<file path="config.mk">
export PLATFORM = asap7
export DESIGN_NAME = cmp_sweep_ctrl
export DESIGN_NICKNAME = d
export VERILOG_FILES = /design/src/rtl/alu_pkg.sv /design/src/rtl/cmp_flag_check.sv /design/src/rtl/cmp_sweep_ctrl.sv
export SDC_FILE = /design/constraint.sdc
export NUM_CORES = 1
export LEC_CHECK = 0
export ABC_AREA = 1
export BUFFER_PORTS_ARGS = -buffer_cell BUFx2_ASAP7_75t_R
export CAP_MARGIN = 20
export CORE_UTILIZATION = 35
export CORNER = TC
export CTS_BUF_LIST = BUFx4_ASAP7_75t_R BUFx8_ASAP7_75t_R BUFx16f_ASAP7_75t_R
export CTS_CLUSTER_SIZE = 40
export DETAILED_ROUTE_END_ITERATION = 8
export PLACE_DENSITY = 0.62
export SLEW_MARGIN = 25
export SYNTH_ARGS = -nofsm -noshare
export SYNTH_HDL_FRONTEND = slang
export SYNTH_SLANG_ARGS = --single-unit
</file>
<file path="constraint.sdc">
# times in ps, capacitances in fF
create_clock -name clk -period 520 [get_ports clk]
set_input_delay 52 -clock clk [delete_from_list [all_inputs] [get_ports clk]]
set_output_delay 52 -clock clk [all_outputs]
set_load 1 [all_outputs]
</file>
<file path="src/rtl/alu_pkg.sv">
// Shared ALU definitions: comparator opcodes, flag bit positions, and the
// state encoding of the compare-sweep controller.
package alu_pkg;

  localparam logic [3:0] OP_NOP = 4'b0000;
  localparam logic [3:0] OP_EQ  = 4'b0111;
  localparam logic [3:0] OP_NE  = 4'b1001;
  localparam logic [3:0] OP_GT  = 4'b1010;
  localparam logic [3:0] OP_LT  = 4'b1011;
  localparam logic [3:0] OP_GE  = 4'b1110;
  localparam logic [3:0] OP_LE  = 4'b1111;

  localparam int unsigned FLG_EQ    = 0;
  localparam int unsigned FLG_NE    = 1;
  localparam int unsigned FLG_GT    = 2;
  localparam int unsigned FLG_LT    = 3;
  localparam int unsigned FLG_GE    = 4;
  localparam int unsigned FLG_LE    = 5;
  localparam int unsigned NUM_FLAGS = 6;

  localparam logic [2:0] SWEEP_LAST_IDX = 3'd5;

  typedef enum logic [1:0] {
    IDLE,
    ISSUE,
    DONE
  } sweep_state_t;

  // Sweep order matches the flag bit order, so flag[idx] pairs with opcode[idx].
  function automatic logic [3:0] sweep_opcode(input logic [2:0] idx);
    logic [3:0] op;
    case (idx)
      3'd0:    op = OP_EQ;
      3'd1:    op = OP_NE;
      3'd2:    op = OP_GT;
      3'd3:    op = OP_LT;
      3'd4:    op = OP_GE;
      3'd5:    op = OP_LE;
      default: op = OP_NOP;
    endcase
    return op;
  endfunction

endpackage

</file>
<file path="src/rtl/cmp_flag_check.sv">
// Combinational consistency check of a six-relation flag vector; flags err
// when the relations cannot all hold for one operand pair.
module cmp_flag_check
  import alu_pkg::*;
(
  input  logic [5:0] flags,
  output logic       err
);

  logic eq, ne, gt, lt, ge, le;

  always_comb begin
    eq  = flags[FLG_EQ];
    ne  = flags[FLG_NE];
    gt  = flags[FLG_GT];
    lt  = flags[FLG_LT];
    ge  = flags[FLG_GE];
    le  = flags[FLG_LE];
    err = ~(eq ^ ne)
        | (gt & lt)
        | (ge != (gt | eq))
        | (le != (lt | eq));
  end

endmodule

</file>
<file path="src/rtl/cmp_sweep_ctrl.sv">
// Drives an external combinational comparator through all six relations for
// one operand pair and returns the collected flag vector with an error bit.
module cmp_sweep_ctrl
  import alu_pkg::*;
#(
  parameter int WIDTH = 8,
  parameter int SEL_W = 4
) (
  input  logic             clk,
  input  logic             rst,
  input  logic             in_valid,
  output logic             in_ready,
  input  logic [WIDTH-1:0] in_a,
  input  logic [WIDTH-1:0] in_b,
  output logic [WIDTH-1:0] cmp_a,
  output logic [WIDTH-1:0] cmp_b,
  output logic [SEL_W-1:0] cmp_op_sel,
  input  logic [WIDTH-1:0] cmp_result,
  output logic             out_valid,
  input  logic             out_ready,
  output logic [5:0]       out_flags,
  output logic             out_err
);

  sweep_state_t     state_q, state_d;
  logic [2:0]       idx_q;
  logic [WIDTH-1:0] a_q, b_q;
  logic [5:0]       flags_q, flags_next;
  logic             err_q;
  logic             range_err;
  logic             chk_err;
  logic             last_issue;

  // Vector as it will look after this cycle's result is written, so the
  // consistency error can be latched on the same edge as the final flag.
  always_comb begin
    flags_next        = flags_q;
    flags_next[idx_q] = cmp_result[0];
  end

  cmp_flag_check u_check (
    .flags (flags_next),
    .err   (chk_err)
  );

  always_comb begin
    range_err  = |cmp_result[WIDTH-1:1];
    last_issue = (idx_q == SWEEP_LAST_IDX);
  end

  always_comb begin
    state_d    = state_q;
    in_ready   = 1'b0;
    out_valid  = 1'b0;
    cmp_op_sel = SEL_W'(OP_NOP);
    case (state_q)
      IDLE: begin
        in_ready = 1'b1;
        if (in_valid) state_d = ISSUE;
      end
      ISSUE: begin
        cmp_op_sel = SEL_W'(sweep_opcode(idx_q));
        if (last_issue) state_d = DONE;
      end
      DONE: begin
        out_valid = 1'b1;
        if (out_ready) state_d = IDLE;
      end
      default: state_d = IDLE;
    endcase
  end

  always_ff @(posedge clk) begin
    if (rst) begin
      state_q <= IDLE;
      idx_q   <= '0;
      a_q     <= '0;
      b_q     <= '0;
      flags_q <= '0;
      err_q   <= 1'b0;
    end else begin
      state_q <= state_d;
      case (state_q)
        IDLE: begin
          if (in_valid) begin
            a_q     <= in_a;
            b_q     <= in_b;
            flags_q <= '0;
            err_q   <= 1'b0;
            idx_q   <= '0;
          end
        end
        ISSUE: begin
          flags_q <= flags_next;
          idx_q   <= idx_q + 3'd1;
          err_q   <= err_q | range_err | (last_issue & chk_err);
        end
        default: ;
      endcase
    end
  end

  assign cmp_a     = a_q;
  assign cmp_b     = b_q;
  assign out_flags = flags_q;
  assign out_err   = err_q;

endmodule

</file>
==> reports/summary.json, run 1 <==
{
  "floorplan.die.width": {"value": 10.1, "unit": "um"},
  "synth_flop_cell": {"value": "DFFHQNx1_ASAP7_75t_R"},
  "final.setup_skew": {"value": 2.77, "unit": "ps"},
  "synth_nets": {"value": 216},
  "groute.usage.overall": {"value": 5.84, "unit": "%"},
  "fin_tns_setup": {"value": 0, "unit": "ps"},
  "cts.clk_slew.worst_paths": {"value": 30, "unit": "ps"},
  "postSynthRegisterBits": {"value": 28},
  "dieHeight": {"value": 10.1, "unit": "um"},
  "worst_pin_slew": {"value": 176, "unit": "ps"},
  "grt_start_max_net_pins": {"value": 28},
  "async_flop_share": {"value": 0, "unit": "%"},
  "period_needed": {"value": 351, "unit": "ps"},
  "rsz_0062_raised_after_global_routing": {"value": "no"},
  "setup_viol": {"value": 0},
  "total_leakage_power": {"value": 25.4, "unit": "nW"},
  "max_stage_delay": {"value": 106, "unit": "ps"},
  "report.final.slew_viol_count": {"value": 0},
  "die_area": {"value": 102, "unit": "um2"},
  "timing.critical_path.to_type": {"value": "output port"},
  "design.portCount": {"value": 57},
  "netlist-cell-type-count": {"value": 27},
  "postRouteWirelength": {"value": 467, "unit": "um"},
  "timing.slew.headroom": {"value": 44.9, "unit": "%"},
  "fin_ws": {"value": 169, "unit": "ps"},
  "num_antenna_cells": {"value": 0},
  "startpoint_to_endpoint_class_of_the_critical_path": {"value": "register to output port"},
  "syn2layout_area_growth": {"value": 22.2, "unit": "%"},
  "routed_wire_length_per_instance": {"value": 1.57, "unit": "um"},
  "place.port_buffers": {"value": 56},
  "crit_fanout": {"value": 11},
  "ys.warnings.count": {"value": 1},
  "drt_pass1_iterations": {"value": 2},
  "largest_delay_contributor_family_on_the_critical_path": {"value": "flip-flops"},
  "report.final.hold_viol_count": {"value": 0},
  "synth_sequential_area_ratio": {"value": 35.6, "unit": "%"},
  "drc": {"value": 0},
  "path_cells": {"value": "INVx1 > OA211x2 > BUFx2"},
  "post_synth_instance_area": {"value": 22.9, "unit": "um2"},
  "max-cap-violations": {"value": 0},
  "numClockSinks": {"value": 28},
  "buffers_from_clock_root_to_sink_at_most": {"value": 2},
  "run_status": {"value": "finished clean"},
  "grt_pass1_vias": {"value": 1665},
  "fp-row-count": {"value": 29},
  "avg_inst_size_synth": {"value": 0.122, "unit": "um2"},
  "cts-buffers-inserted": {"value": 3},
  "cts_htree_levels": {"value": 1},
  "final.period_utilization": {"value": 67.4, "unit": "%"},
  "final_layout_size_suffix_gt1_share": {"value": 49.6, "unit": "%"},
  "clk_root_buffer_cell": {"value": "BUFx4_ASAP7_75t_R"},
  "insertion_delay_of_the_later_clocked_pin_in_the_worst_skew_pair": {"value": 56, "unit": "ps"},
  "finalNetCount": {"value": 269},
  "core_area": {"value": 63.0, "unit": "um2"},
  "post_cts_resized": {"value": 0},
  "cp_data_arrival_time": {"value": 299, "unit": "ps"},
  "maxClockFrequency": {"value": 2850, "unit": "MHz"},
  "syn-instance-count": {"value": 188},
  "grt_first_pass_wirelength": {"value": 756, "unit": "um"},
  "timing.critical_path.required": {"value": 468, "unit": "ps"},
  "dp_hpwl": {"value": 362, "unit": "um"},
  "initial_core_util": {"value": 36.4, "unit": "%"},
  "power_density": {"value": 4800, "unit": "nW/um2"},
  "globalplace.congestion": {"value": 0.572},
  "peakVddDrop": {"value": 0.00151, "unit": "V"},
  "total_via_count_in_the_routed_design": {"value": 1703},
  "ant_nets": {"value": 0},
  "worst_path_max_delay_cell": {"value": "DFFHQNx1_ASAP7_75t_R"},
  "cts_tree": {"value": "done"},
  "detailed_route_iter0_violations": {"value": 53},
  "worst_setup_start_kind": {"value": "register"},
  "pre_cts_slack": {"value": 209, "unit": "ps"},
  "worstHoldPathType": {"value": "input port to register"},
  "vias_per_cell": {"value": 5.71},
  "path_buf_inv": {"value": 2},
  "global_route.overflow_total": {"value": 0}
}
-- state kept, by name, summed over array words and instances, names as in the netlist --
register   flops
out_flags      6
cmp_a          8
state_q        2
out_err        1
cmp_b          8
idx_q          3
-- report_power, final --
part / internal (mW) / switching, mW / leakage, nW
Sequential: 0.0680 / 0.00210 / 6.27
Clock: 0.0114 / 0.0202 / 0.435
Combinational: 0.0171 / 0.0159 / 18.7
Total: 0.0965 / 0.0382 / 25.4
-- cells by family (layout without fill, tap and decap cells) --
group                     Yosys count  in the layout  share of synthesized area (%)
AOI/OAI and AO/OA                  70             70                           33.0
buffers and inverters              46             98                           12.4
and+or+nand+nor                    43             43                           18.3
DFF                                28             28                           35.6
xor gates and xnor gates            1              1                          0.762
-- cells in the final DEF (no fill, tap or decap) --
| cell type | synthesis | final |
|---|---|---|
| AND2x2_ASAP7_75t_R | 8 | 8 |
| AND3x1_ASAP7_75t_R | 2 | 2 |
| AO21x1_ASAP7_75t_R | 4 | 4 |
| AO32x1_ASAP7_75t_R | 5 | 5 |
| AOI211x1_ASAP7_75t_R | 1 | 1 |
| AOI21x1_ASAP7_75t_R | 2 | 2 |
| BUFx2_ASAP7_75t_R | 5 | 57 |
| BUFx4_ASAP7_75t_R | 0 | 3 |
| DFFHQNx1_ASAP7_75t_R | 28 | 28 |
| INVx1_ASAP7_75t_R | 33 | 33 |
| INVx2_ASAP7_75t_R | 2 | 2 |
| INVx3_ASAP7_75t_R | 1 | 2 |
| INVx4_ASAP7_75t_R | 1 | 1 |
| NAND2x1_ASAP7_75t_R | 15 | 15 |
| NAND2x2_ASAP7_75t_R | 2 | 2 |
| NAND3x1_ASAP7_75t_R | 3 | 3 |
| NOR2x1_ASAP7_75t_R | 9 | 9 |
| NOR2x2_ASAP7_75t_R | 1 | 1 |
| OA211x2_ASAP7_75t_R | 5 | 5 |
| OA21x2_ASAP7_75t_R | 37 | 37 |
| OAI21x1_ASAP7_75t_R | 16 | 16 |
| OR2x4_ASAP7_75t_R | 1 | 1 |
| OR3x1_ASAP7_75t_R | 1 | 1 |
| OR4x1_ASAP7_75t_R | 1 | 1 |
| XOR2x1_ASAP7_75t_R | 1 | 1 |
-- routing by layer --
layer,vias up,routed length [um],GRT usage (%),part of all wire [%]
M7,-,0,0,0
M3,90,196,10.2,42
M6,0,0,0,0
M1,714,-,-,-
M4,34,52,2.35,11
M5,0,30,3.30,6.4
M2,865,187,13.0,40
-- worst reg2reg max path, stage by stage, from the launching register on --
cell	delay [ps]
DFFHQNx1_ASAP7_75t_R	106
INVx1_ASAP7_75t_R	65
OAI21x1_ASAP7_75t_R	31
OAI21x1_ASAP7_75t_R	25
NAND2x1_ASAP7_75t_R	21
AOI21x1_ASAP7_75t_R	14
NAND2x1_ASAP7_75t_R	15
OAI21x1_ASAP7_75t_R	12
AOI21x1_ASAP7_75t_R	12
-- stage by stage --
step / total power [mW] / cells / utilization, % / hold WS, ps / instance area, um2
after CTS: 0.136 / 297 / 44.4 / 0.381 / 28.0
after detailed placement: 0.106 / 293 / 43.8 / 65.8 / 27.6
after global placement: 0.106 / 293 / 43.8 / 65.7 / 27.6
after global routing: 0.139 / 298 / 44.5 / 12.1 / 28.1
after floorplan: 0.0970 / 188 / - / 46.7 / 22.9
final: 0.135 / 298 / 44.5 / 14.5 / 28.1
-- area by class of cell --
class                      count  area [um2]
clock inverter                 1      0.0729
multi-input combinational    114        11.9
timing repair buffer          57        4.16
clock buffer                   3       0.306
tap                           58        1.69
sequential                    28        8.16
inverter                      37        1.72
fill                         345        34.9
-- cells in the mapped netlist, types with 3 or more instances --
cell                  number  area [um2]
AO21x1_ASAP7_75t_R         4       0.350
OA21x2_ASAP7_75t_R        37        3.78
DFFHQNx1_ASAP7_75t_R      28        8.16
OAI21x1_ASAP7_75t_R       16        1.87
BUFx2_ASAP7_75t_R          5       0.365
OA211x2_ASAP7_75t_R        5       0.583
NAND2x1_ASAP7_75t_R       15        1.31
INVx1_ASAP7_75t_R         33        1.44
AO32x1_ASAP7_75t_R         5       0.583
AND2x2_ASAP7_75t_R         8       0.700
NAND3x1_ASAP7_75t_R        3       0.481
NOR2x1_ASAP7_75t_R         9       0.787
-- path summary, 6_finish.rpt --
kind,from,end,slack [ps],cells after the start
max,idx_q[2],cmp_op_sel[2],169,3
min reg2reg,out_err,out_err,69,2
max reg2reg,idx_q[2],out_err,210,8
min,in_a[5],cmp_a[5],14,2
-- repair_timing --
item,CTS,global route
hold buffers,0,1
setup buffers,0,0
endpoints found under the hold margin,0,1
Power figures use the tool's default switching activity.
==> run 2, diff against run 1 <==
--- a/config.mk
+++ b/config.mk
@@ -5,7 +5,7 @@
 export SDC_FILE = /design/constraint.sdc
 export NUM_CORES = 1
 export LEC_CHECK = 0
-export ABC_AREA = 1
+export ABC_AREA = 0
 export BUFFER_PORTS_ARGS = -buffer_cell BUFx2_ASAP7_75t_R
 export CAP_MARGIN = 20
 export CORE_UTILIZATION = 35
@@ -13,7 +13,7 @@
 export CTS_BUF_LIST = BUFx4_ASAP7_75t_R BUFx8_ASAP7_75t_R BUFx16f_ASAP7_75t_R
 export CTS_CLUSTER_SIZE = 40
 export DETAILED_ROUTE_END_ITERATION = 8
-export PLACE_DENSITY = 0.62
+export PLACE_DENSITY = 0.63
 export SLEW_MARGIN = 25
 export SYNTH_ARGS = -nofsm -noshare
 export SYNTH_HDL_FRONTEND = slang
==> constraint.sdc (replaced) <==
# times in ps, capacitances in fF
create_clock -name clk -period 362 [get_ports clk]
set_input_delay 36.2 -clock clk [delete_from_list [all_inputs] [get_ports clk]]
set_output_delay 36.2 -clock clk [all_outputs]
set_load 1 [all_outputs]
==> reports/summary.json, run 2 <==
{
  "run_status": {"value": "finished clean"},
  "groute.usage.overall": {"value": 5.75, "unit": "%"},
  "drc": {"value": 0},
  "worstHoldPathType": {"value": "input port to register"},
  "synth_nets": {"value": 208},
  "total_leakage_power": {"value": 25.1, "unit": "nW"},
  "synth.most_common_cell": {"value": "INVx1_ASAP7_75t_R"},
  "cts_htree_levels": {"value": 1},
  "grt_pass1_vias": {"value": 1702},
  "vias_per_cell": {"value": 6.15},
  "post_synth_instance_area": {"value": 22.4, "unit": "um2"},
  "max_stage_delay": {"value": 83, "unit": "ps"},
  "numClockSinks": {"value": 28},
  "peakVddDrop": {"value": 0.00164, "unit": "V"},
  "netlist-cell-type-count": {"value": 33},
  "path_cells": {"value": "BUFx3 > NAND2x1 > OR2x2 > OA211x2 > BUFx2"},
  "cts_tree": {"value": "done"},
  "power_density": {"value": 6820, "unit": "nW/um2"},
  "path_buf_inv": {"value": 2},
  "worst_setup_start_kind": {"value": "register"},
  "power_switching_share": {"value": 27.9, "unit": "%"},
  "fin_tns_setup": {"value": 0, "unit": "ps"},
  "postSynthRegisterBits": {"value": 28},
  "startpoint_to_endpoint_class_of_the_critical_path": {"value": "register to output port"},
  "final_layout_size_suffix_gt1_share": {"value": 48.1, "unit": "%"},
  "max-cap-violations": {"value": 0},
  "timing.critical_path.to_type": {"value": "output port"},
  "timing.slew.headroom": {"value": 62.6, "unit": "%"},
  "detailed_route_iter0_violations": {"value": 40},
  "period_needed": {"value": 315, "unit": "ps"},
  "place.port_buffers": {"value": 56},
  "crit_fanout": {"value": 8},
  "m4_layer_wire_length_in_the_routed_design": {"value": 43, "unit": "um"},
  "maxClockFrequency": {"value": 3180, "unit": "MHz"},
  "floorplan.die.width": {"value": 10.0, "unit": "um"},
  "report.final.slew_viol_count": {"value": 0},
  "route.m3.wl": {"value": 208, "unit": "um"},
  "fp-row-count": {"value": 29},
  "grt_first_pass_wirelength": {"value": 742, "unit": "um"},
  "cp_data_arrival_time": {"value": 278, "unit": "ps"},
  "grt_start_max_net_pins": {"value": 26},
  "setup_viol": {"value": 0},
  "core_area": {"value": 62.2, "unit": "um2"},
  "net-switching-power": {"value": 53.4, "unit": "uW"},
  "report.final.hold_viol_count": {"value": 0},
  "syn-instance-count": {"value": 180},
  "rsz_0062_raised_after_global_routing": {"value": "no"},
  "finalNetCount": {"value": 264},
  "final.period_utilization": {"value": 86.9, "unit": "%"},
  "worst_path_max_delay_cell": {"value": "DFFHQNx1_ASAP7_75t_R"},
  "buffers_from_clock_root_to_sink_at_most": {"value": 2},
  "timing.critical_path.required": {"value": 326, "unit": "ps"},
  "p_int": {"value": 138, "unit": "uW"},
  "globalplace.congestion": {"value": 0.522},
  "cts-buffers-inserted": {"value": 3},
  "comb_power_share": {"value": 24.2, "unit": "%"},
  "synth_flop_cell": {"value": "DFFHQNx1_ASAP7_75t_R"},
  "avg_inst_size_synth": {"value": 0.125, "unit": "um2"},
  "synth_top_area_cells": {"value": "DFFHQNx1_ASAP7_75t_R 36%, OA211x2_ASAP7_75t_R 9.9%, AO21x1_ASAP7_75t_R 8.2%"},
  "postRouteWirelength": {"value": 481, "unit": "um"},
  "routed_wire_length_per_instance": {"value": 1.64, "unit": "um"},
  "nFillCells": {"value": 364},
  "num_antenna_cells": {"value": 0},
  "global_route.overflow_total": {"value": 0},
  "share_seq_of_total_power": {"value": 52.2, "unit": "%"},
  "total_via_count_in_the_routed_design": {"value": 1803},
  "dieHeight": {"value": 10.0, "unit": "um"},
  "design.portCount": {"value": 57},
  "async_flop_share": {"value": 0, "unit": "%"},
  "drt_pass1_iterations": {"value": 3},
  "synth_top_area_share": {"value": 36.4, "unit": "%"},
  "ranking_of_synthesized_cells_by_instance_count": {"value": "29 x INVx1_ASAP7_75t_R, 28 x DFFHQNx1_ASAP7_75t_R, 21 x AO21x1_ASAP7_75t_R"},
  "initial_core_util": {"value": 36.1, "unit": "%"},
  "sum_of_internal_switching_and_leakage_power": {"value": 192, "unit": "uW"},
  "insertion_delay_of_the_later_clocked_pin_in_the_worst_skew_pair": {"value": 56, "unit": "ps"},
  "mostFrequentLayoutCell": {"value": "BUFx2_ASAP7_75t_R"},
  "synth_top_area_cell": {"value": "DFFHQNx1_ASAP7_75t_R"},
  "dp_hpwl": {"value": 355, "unit": "um"},
  "syn2layout_area_growth": {"value": 25.4, "unit": "%"},
  "final_core_utilization": {"value": 45.2, "unit": "%"},
  "clockPowerShare": {"value": 23.6, "unit": "%"},
  "final_cell_mix": {"value": "57 x BUFx2_ASAP7_75t_R, 29 x INVx1_ASAP7_75t_R, 28 x DFFHQNx1_ASAP7_75t_R"},
  "worst_pin_slew": {"value": 120, "unit": "ps"},
  "largest_delay_contributor_family_on_the_critical_path": {"value": "flip-flops"},
  "synth_sequential_area_ratio": {"value": 36.4, "unit": "%"},
  "routedLengthm2": {"value": 198, "unit": "um"},
  "ant_nets": {"value": 0},
  "ys.warnings.count": {"value": 1},
  "clk_root_buffer_cell": {"value": "BUFx4_ASAP7_75t_R"},
  "cts.clk_slew.worst_paths": {"value": 30, "unit": "ps"},
  "die_area": {"value": 100, "unit": "um2"},
  "final.setup_skew": {"value": 2.91, "unit": "ps"}
}
## run 2: final cells by class
cell class | count | area, um2 | share of cell area (%)
clock inverters | 1 | 0.0729 | 0.259
flip-flops and latches | 28 | 8.16 | 29.0
multi-input cells | 111 | 12.0 | 42.5
well taps | 58 | 1.69 | 6.02
inverters | 31 | 1.41 | 5.03
repair buffers | 61 | 4.51 | 16.0
clock buffers | 3 | 0.306 | 1.09
## run 2: power groups by stage
stage	clock network [mW]	registers [mW]	logic, mW
2_1_floorplan	0	0.104	0.0323
3_3_place_gp	0	0.104	0.0464
3_5_place_dp	0	0.104	0.0464
4_1_cts	0.0465	0.100	0.0469
5_1_grt	0.0481	0.100	0.0490
6_report	0.0452	0.100	0.0465
## run 2: cells by family (layout without fill, tap and decap cells)
family	Yosys count	after routing	share of synthesized area [%]
compound gates	63	63	32.5
fa+ha+maj	1	1	0.585
buf+inv	41	96	10.3
xor+xnor	1	1	0.715
flops	28	28	36.4
simple gates	46	46	19.5
## run 2: final timing paths
| kind | start | to | slack, ps | cells past startpoint |
|---|---|---|---|---|
| worst max register to register | idx_q[0] | out_err | 81 | 6 |
| worst min register to register | out_flags[0] | out_flags[0] | 70 | 2 |
| worst min-delay path | in_a[0] | cmp_a[0] | 8 | 2 |
| worst max-delay path | idx_q[1] | cmp_op_sel[1] | 47 | 5 |
## run 2: routing by layer
| metal | GRT usage (%) | part of all wire [%] | up-vias |
|---|---|---|---|
| M1 | - | - | 738 |
| M2 | 12.6 | 41 | 924 |
| M3 | 10.6 | 43 | 103 |
| M4 | 2.10 | 8.9 | 38 |
| M5 | 2.74 | 6.2 | 0 |
| M6 | 0 | 0 | 0 |
| M7 | 0 | 0 | - |
## run 2: repair_timing
| item | 4_1_cts | 5_1_grt |
|---|---|---|
| hold buffers | 1 | 0 |
| setup buffers | 0 | 0 |
| gates resized for setup | 0 | 0 |
| endpoints found under the setup margin | 0 | 0 |
| hold endpoints to repair | 3 | 0 |
## run 2: through the flow
stage          setup WS, ps  instances  cell area, um2  hold slack [ps]
2_1_floorplan           104        180            22.4             30.9
3_3_place_gp           88.6        288            27.7             57.6
3_5_place_dp           86.2        288            27.7             56.9
4_1_cts                48.0        293            28.1             7.33
5_1_grt                41.5        293            28.1             6.46
6_report               47.3        293            28.1             7.78
==> run 3, diff against run 2 <==
--- a/config.mk
+++ b/config.mk
@@ -13,7 +13,6 @@
 export CTS_BUF_LIST = BUFx4_ASAP7_75t_R BUFx8_ASAP7_75t_R BUFx16f_ASAP7_75t_R
 export CTS_CLUSTER_SIZE = 40
 export DETAILED_ROUTE_END_ITERATION = 8
-export PLACE_DENSITY = 0.63
 export SLEW_MARGIN = 25
 export SYNTH_ARGS = -nofsm -noshare
 export SYNTH_HDL_FRONTEND = slang
==> reports/summary.json, run 3 (same netlist as run 2, synthesis figures left out) <==
{
  "startpoint_to_endpoint_class_of_the_critical_path": {"value": "register to output port"},
  "route.m3.wl": {"value": 201, "unit": "um"},
  "timing.reg2reg.setup_slack": {"value": 75, "unit": "ps"},
  "grt_pass1_vias": {"value": 1724},
  "detailed_route_iter0_violations": {"value": 40},
  "drc": {"value": 0},
  "peakVddDrop": {"value": 0.00186, "unit": "V"},
  "max-cap-violations": {"value": 0},
  "ant_nets": {"value": 0},
  "worstHoldPathType": {"value": "input port to register"},
  "groute.usage.overall": {"value": 6.05, "unit": "%"},
  "report.final.hold_viol_count": {"value": 0},
  "maxClockFrequency": {"value": 3090, "unit": "MHz"},
  "place.detailed.instances": {"value": 288},
  "dp_hpwl": {"value": 351, "unit": "um"},
  "crit_fanout": {"value": 10},
  "path_cells": {"value": "BUFx3 > NAND2x1 > OR2x2 > OA211x2 > BUFx2"},
  "fp-row-count": {"value": 29},
  "worstReg2RegStart": {"value": "idx_q[2]"},
  "final_layout_size_suffix_gt1_share": {"value": 48.1, "unit": "%"},
  "cp_data_arrival_time": {"value": 288, "unit": "ps"},
  "core_area": {"value": 62.2, "unit": "um2"},
  "vias_per_cell": {"value": 6.14},
  "die_area": {"value": 100, "unit": "um2"},
  "r2r_cells": {"value": 5},
  "floorplan.die.width": {"value": 10.0, "unit": "um"},
  "min-delay-start": {"value": "rst"},
  "design.portCount": {"value": 57},
  "rsz_0062_raised_after_global_routing": {"value": "no"},
  "hold-path-cell-count": {"value": 3},
  "final_cell_count_no_fill": {"value": 293},
  "total_leakage_power": {"value": 25.1, "unit": "nW"},
  "clk_root_buffer_cell": {"value": "BUFx4_ASAP7_75t_R"},
  "initial_core_util": {"value": 36.1, "unit": "%"},
  "num_antenna_cells": {"value": 0},
  "grt_first_pass_wirelength": {"value": 781, "unit": "um"},
  "numClockSinks": {"value": 28},
  "drt_pass1_iterations": {"value": 2},
  "insertion_delay_of_the_later_clocked_pin_in_the_worst_skew_pair": {"value": 56, "unit": "ps"},
  "cts.clk_slew.worst_paths": {"value": 30, "unit": "ps"},
  "largest_delay_contributor_family_on_the_critical_path": {"value": "flip-flops"},
  "final.setup_skew": {"value": 3.11, "unit": "ps"},
  "period_needed": {"value": 324, "unit": "ps"},
  "global_route.overflow_total": {"value": 0},
  "dieHeight": {"value": 10.0, "unit": "um"},
  "critical_path.reg2reg.endpoint": {"value": "out_err"},
  "hold-path-endpoint": {"value": "idx_q[1]"},
  "report.final.slew_viol_count": {"value": 0},
  "routed_wire_length_per_instance": {"value": 1.65, "unit": "um"},
  "cts-buffers-inserted": {"value": 3},
  "timing.critical_path.required": {"value": 326, "unit": "ps"},
  "power_density": {"value": 6840, "unit": "nW/um2"},
  "finalNetCount": {"value": 264},
  "m4_layer_wire_length_in_the_routed_design": {"value": 41, "unit": "um"},
  "timing.slew.headroom": {"value": 62.5, "unit": "%"},
  "run_status": {"value": "finished clean"},
  "buffers_from_clock_root_to_sink_at_most": {"value": 2},
  "place.port_buffers": {"value": 56},
  "postRouteWirelength": {"value": 484, "unit": "um"},
  "cts_htree_levels": {"value": 1},
  "max_stage_delay": {"value": 90, "unit": "ps"},
  "worst_setup_start_kind": {"value": "register"},
  "total_via_count_in_the_routed_design": {"value": 1799},
  "fin_tns_setup": {"value": 0, "unit": "ps"},
  "setup_viol": {"value": 0},
  "worst_pin_slew": {"value": 120, "unit": "ps"},
  "mostFrequentLayoutCell": {"value": "BUFx2_ASAP7_75t_R"},
  "final.period_utilization": {"value": 89.4, "unit": "%"},
  "grt_start_max_net_pins": {"value": 27},
  "worst_path_max_delay_cell": {"value": "DFFHQNx1_ASAP7_75t_R"},
  "globalplace.congestion": {"value": 0.488},
  "cts_tree": {"value": "done"},
  "final_cell_mix": {"value": "57 x BUFx2_ASAP7_75t_R, 29 x INVx1_ASAP7_75t_R, 28 x DFFHQNx1_ASAP7_75t_R"},
  "routedLengthm2": {"value": 213, "unit": "um"},
  "syn2layout_area_growth": {"value": 25.4, "unit": "%"},
  "timing.critical_path.to_type": {"value": "output port"},
  "path_buf_inv": {"value": 2},
  "post-cts-setup-buffer-count": {"value": 0}
}
-- run 3: cell counts in the layout (fill, tap and decap cells not counted) --
Identical to the previous run, type by type.
-- run 3: final cells by class --
type                            instances  area, um2
Fill cell                             359       34.0
Timing Repair Buffer                   61       4.51
Inverter                               31       1.41
Clock buffer                            3      0.306
Tap cell                               58       1.69
Sequential cell                        28       8.16
Clock inverter                          1     0.0729
Multi-Input combinational cell        111       12.0
-- run 3: how the worst max path moves through the flow --
stage | from | to | depth (start not counted)
finish | idx_q[1] | cmp_op_sel[1] | 5
global route | idx_q[1] | cmp_op_sel[1] | 5
CTS | idx_q[1] | cmp_op_sel[1] | 5
detailed placement | idx_q[2] | out_err | 5
global placement | idx_q[2] | out_err | 5
floorplan | idx_q[2] | out_err | 5
-- run 3: where the power goes --
group / switching (mW) / internal, mW
Clock: 0.0294 / 0.0164
Combinational: 0.0223 / 0.0240
Sequential: 0.00235 / 0.0979
-- run 3: repair_timing --
action	in CTS	in global routing
hold endpoints to repair	3	0
gates resized for setup	0	0
hold buffers	1	0
-- run 3: routing by layer --
metal / share of wire (%) / GRT usage [%]
M7: 0 / 0
M6: 0 / 0
M5: 5.8 / 2.70
M4: 8.5 / 2.05
M3: 42 / 10.6
M2: 44 / 14.3
-- run 3: tightest hold or removal path: stages --
cell and delay, ps:
BUFx2_ASAP7_75t_R 13, BUFx2_ASAP7_75t_R 21, AOI21x1_ASAP7_75t_R 9
-- run 3: stage by stage --
| stage | cell area (um2) | setup slack (ps) | power [mW] | hold slack, ps | utilization [%] |
|---|---|---|---|---|---|
| 4_1_cts | 28.1 | 38.0 | 0.194 | 5.41 | 45.2 |
| 2_1_floorplan | 22.4 | 104 | 0.136 | 30.9 | - |
| 3_3_place_gp | 27.7 | 78.9 | 0.151 | 56.0 | 44.5 |
| 5_1_grt | 28.1 | 29.7 | 0.199 | 6.06 | 45.2 |
| 6_report | 28.1 | 38.3 | 0.192 | 6.07 | 45.2 |
| 3_5_place_dp | 27.7 | 77.3 | 0.151 | 55.8 | 44.5 |
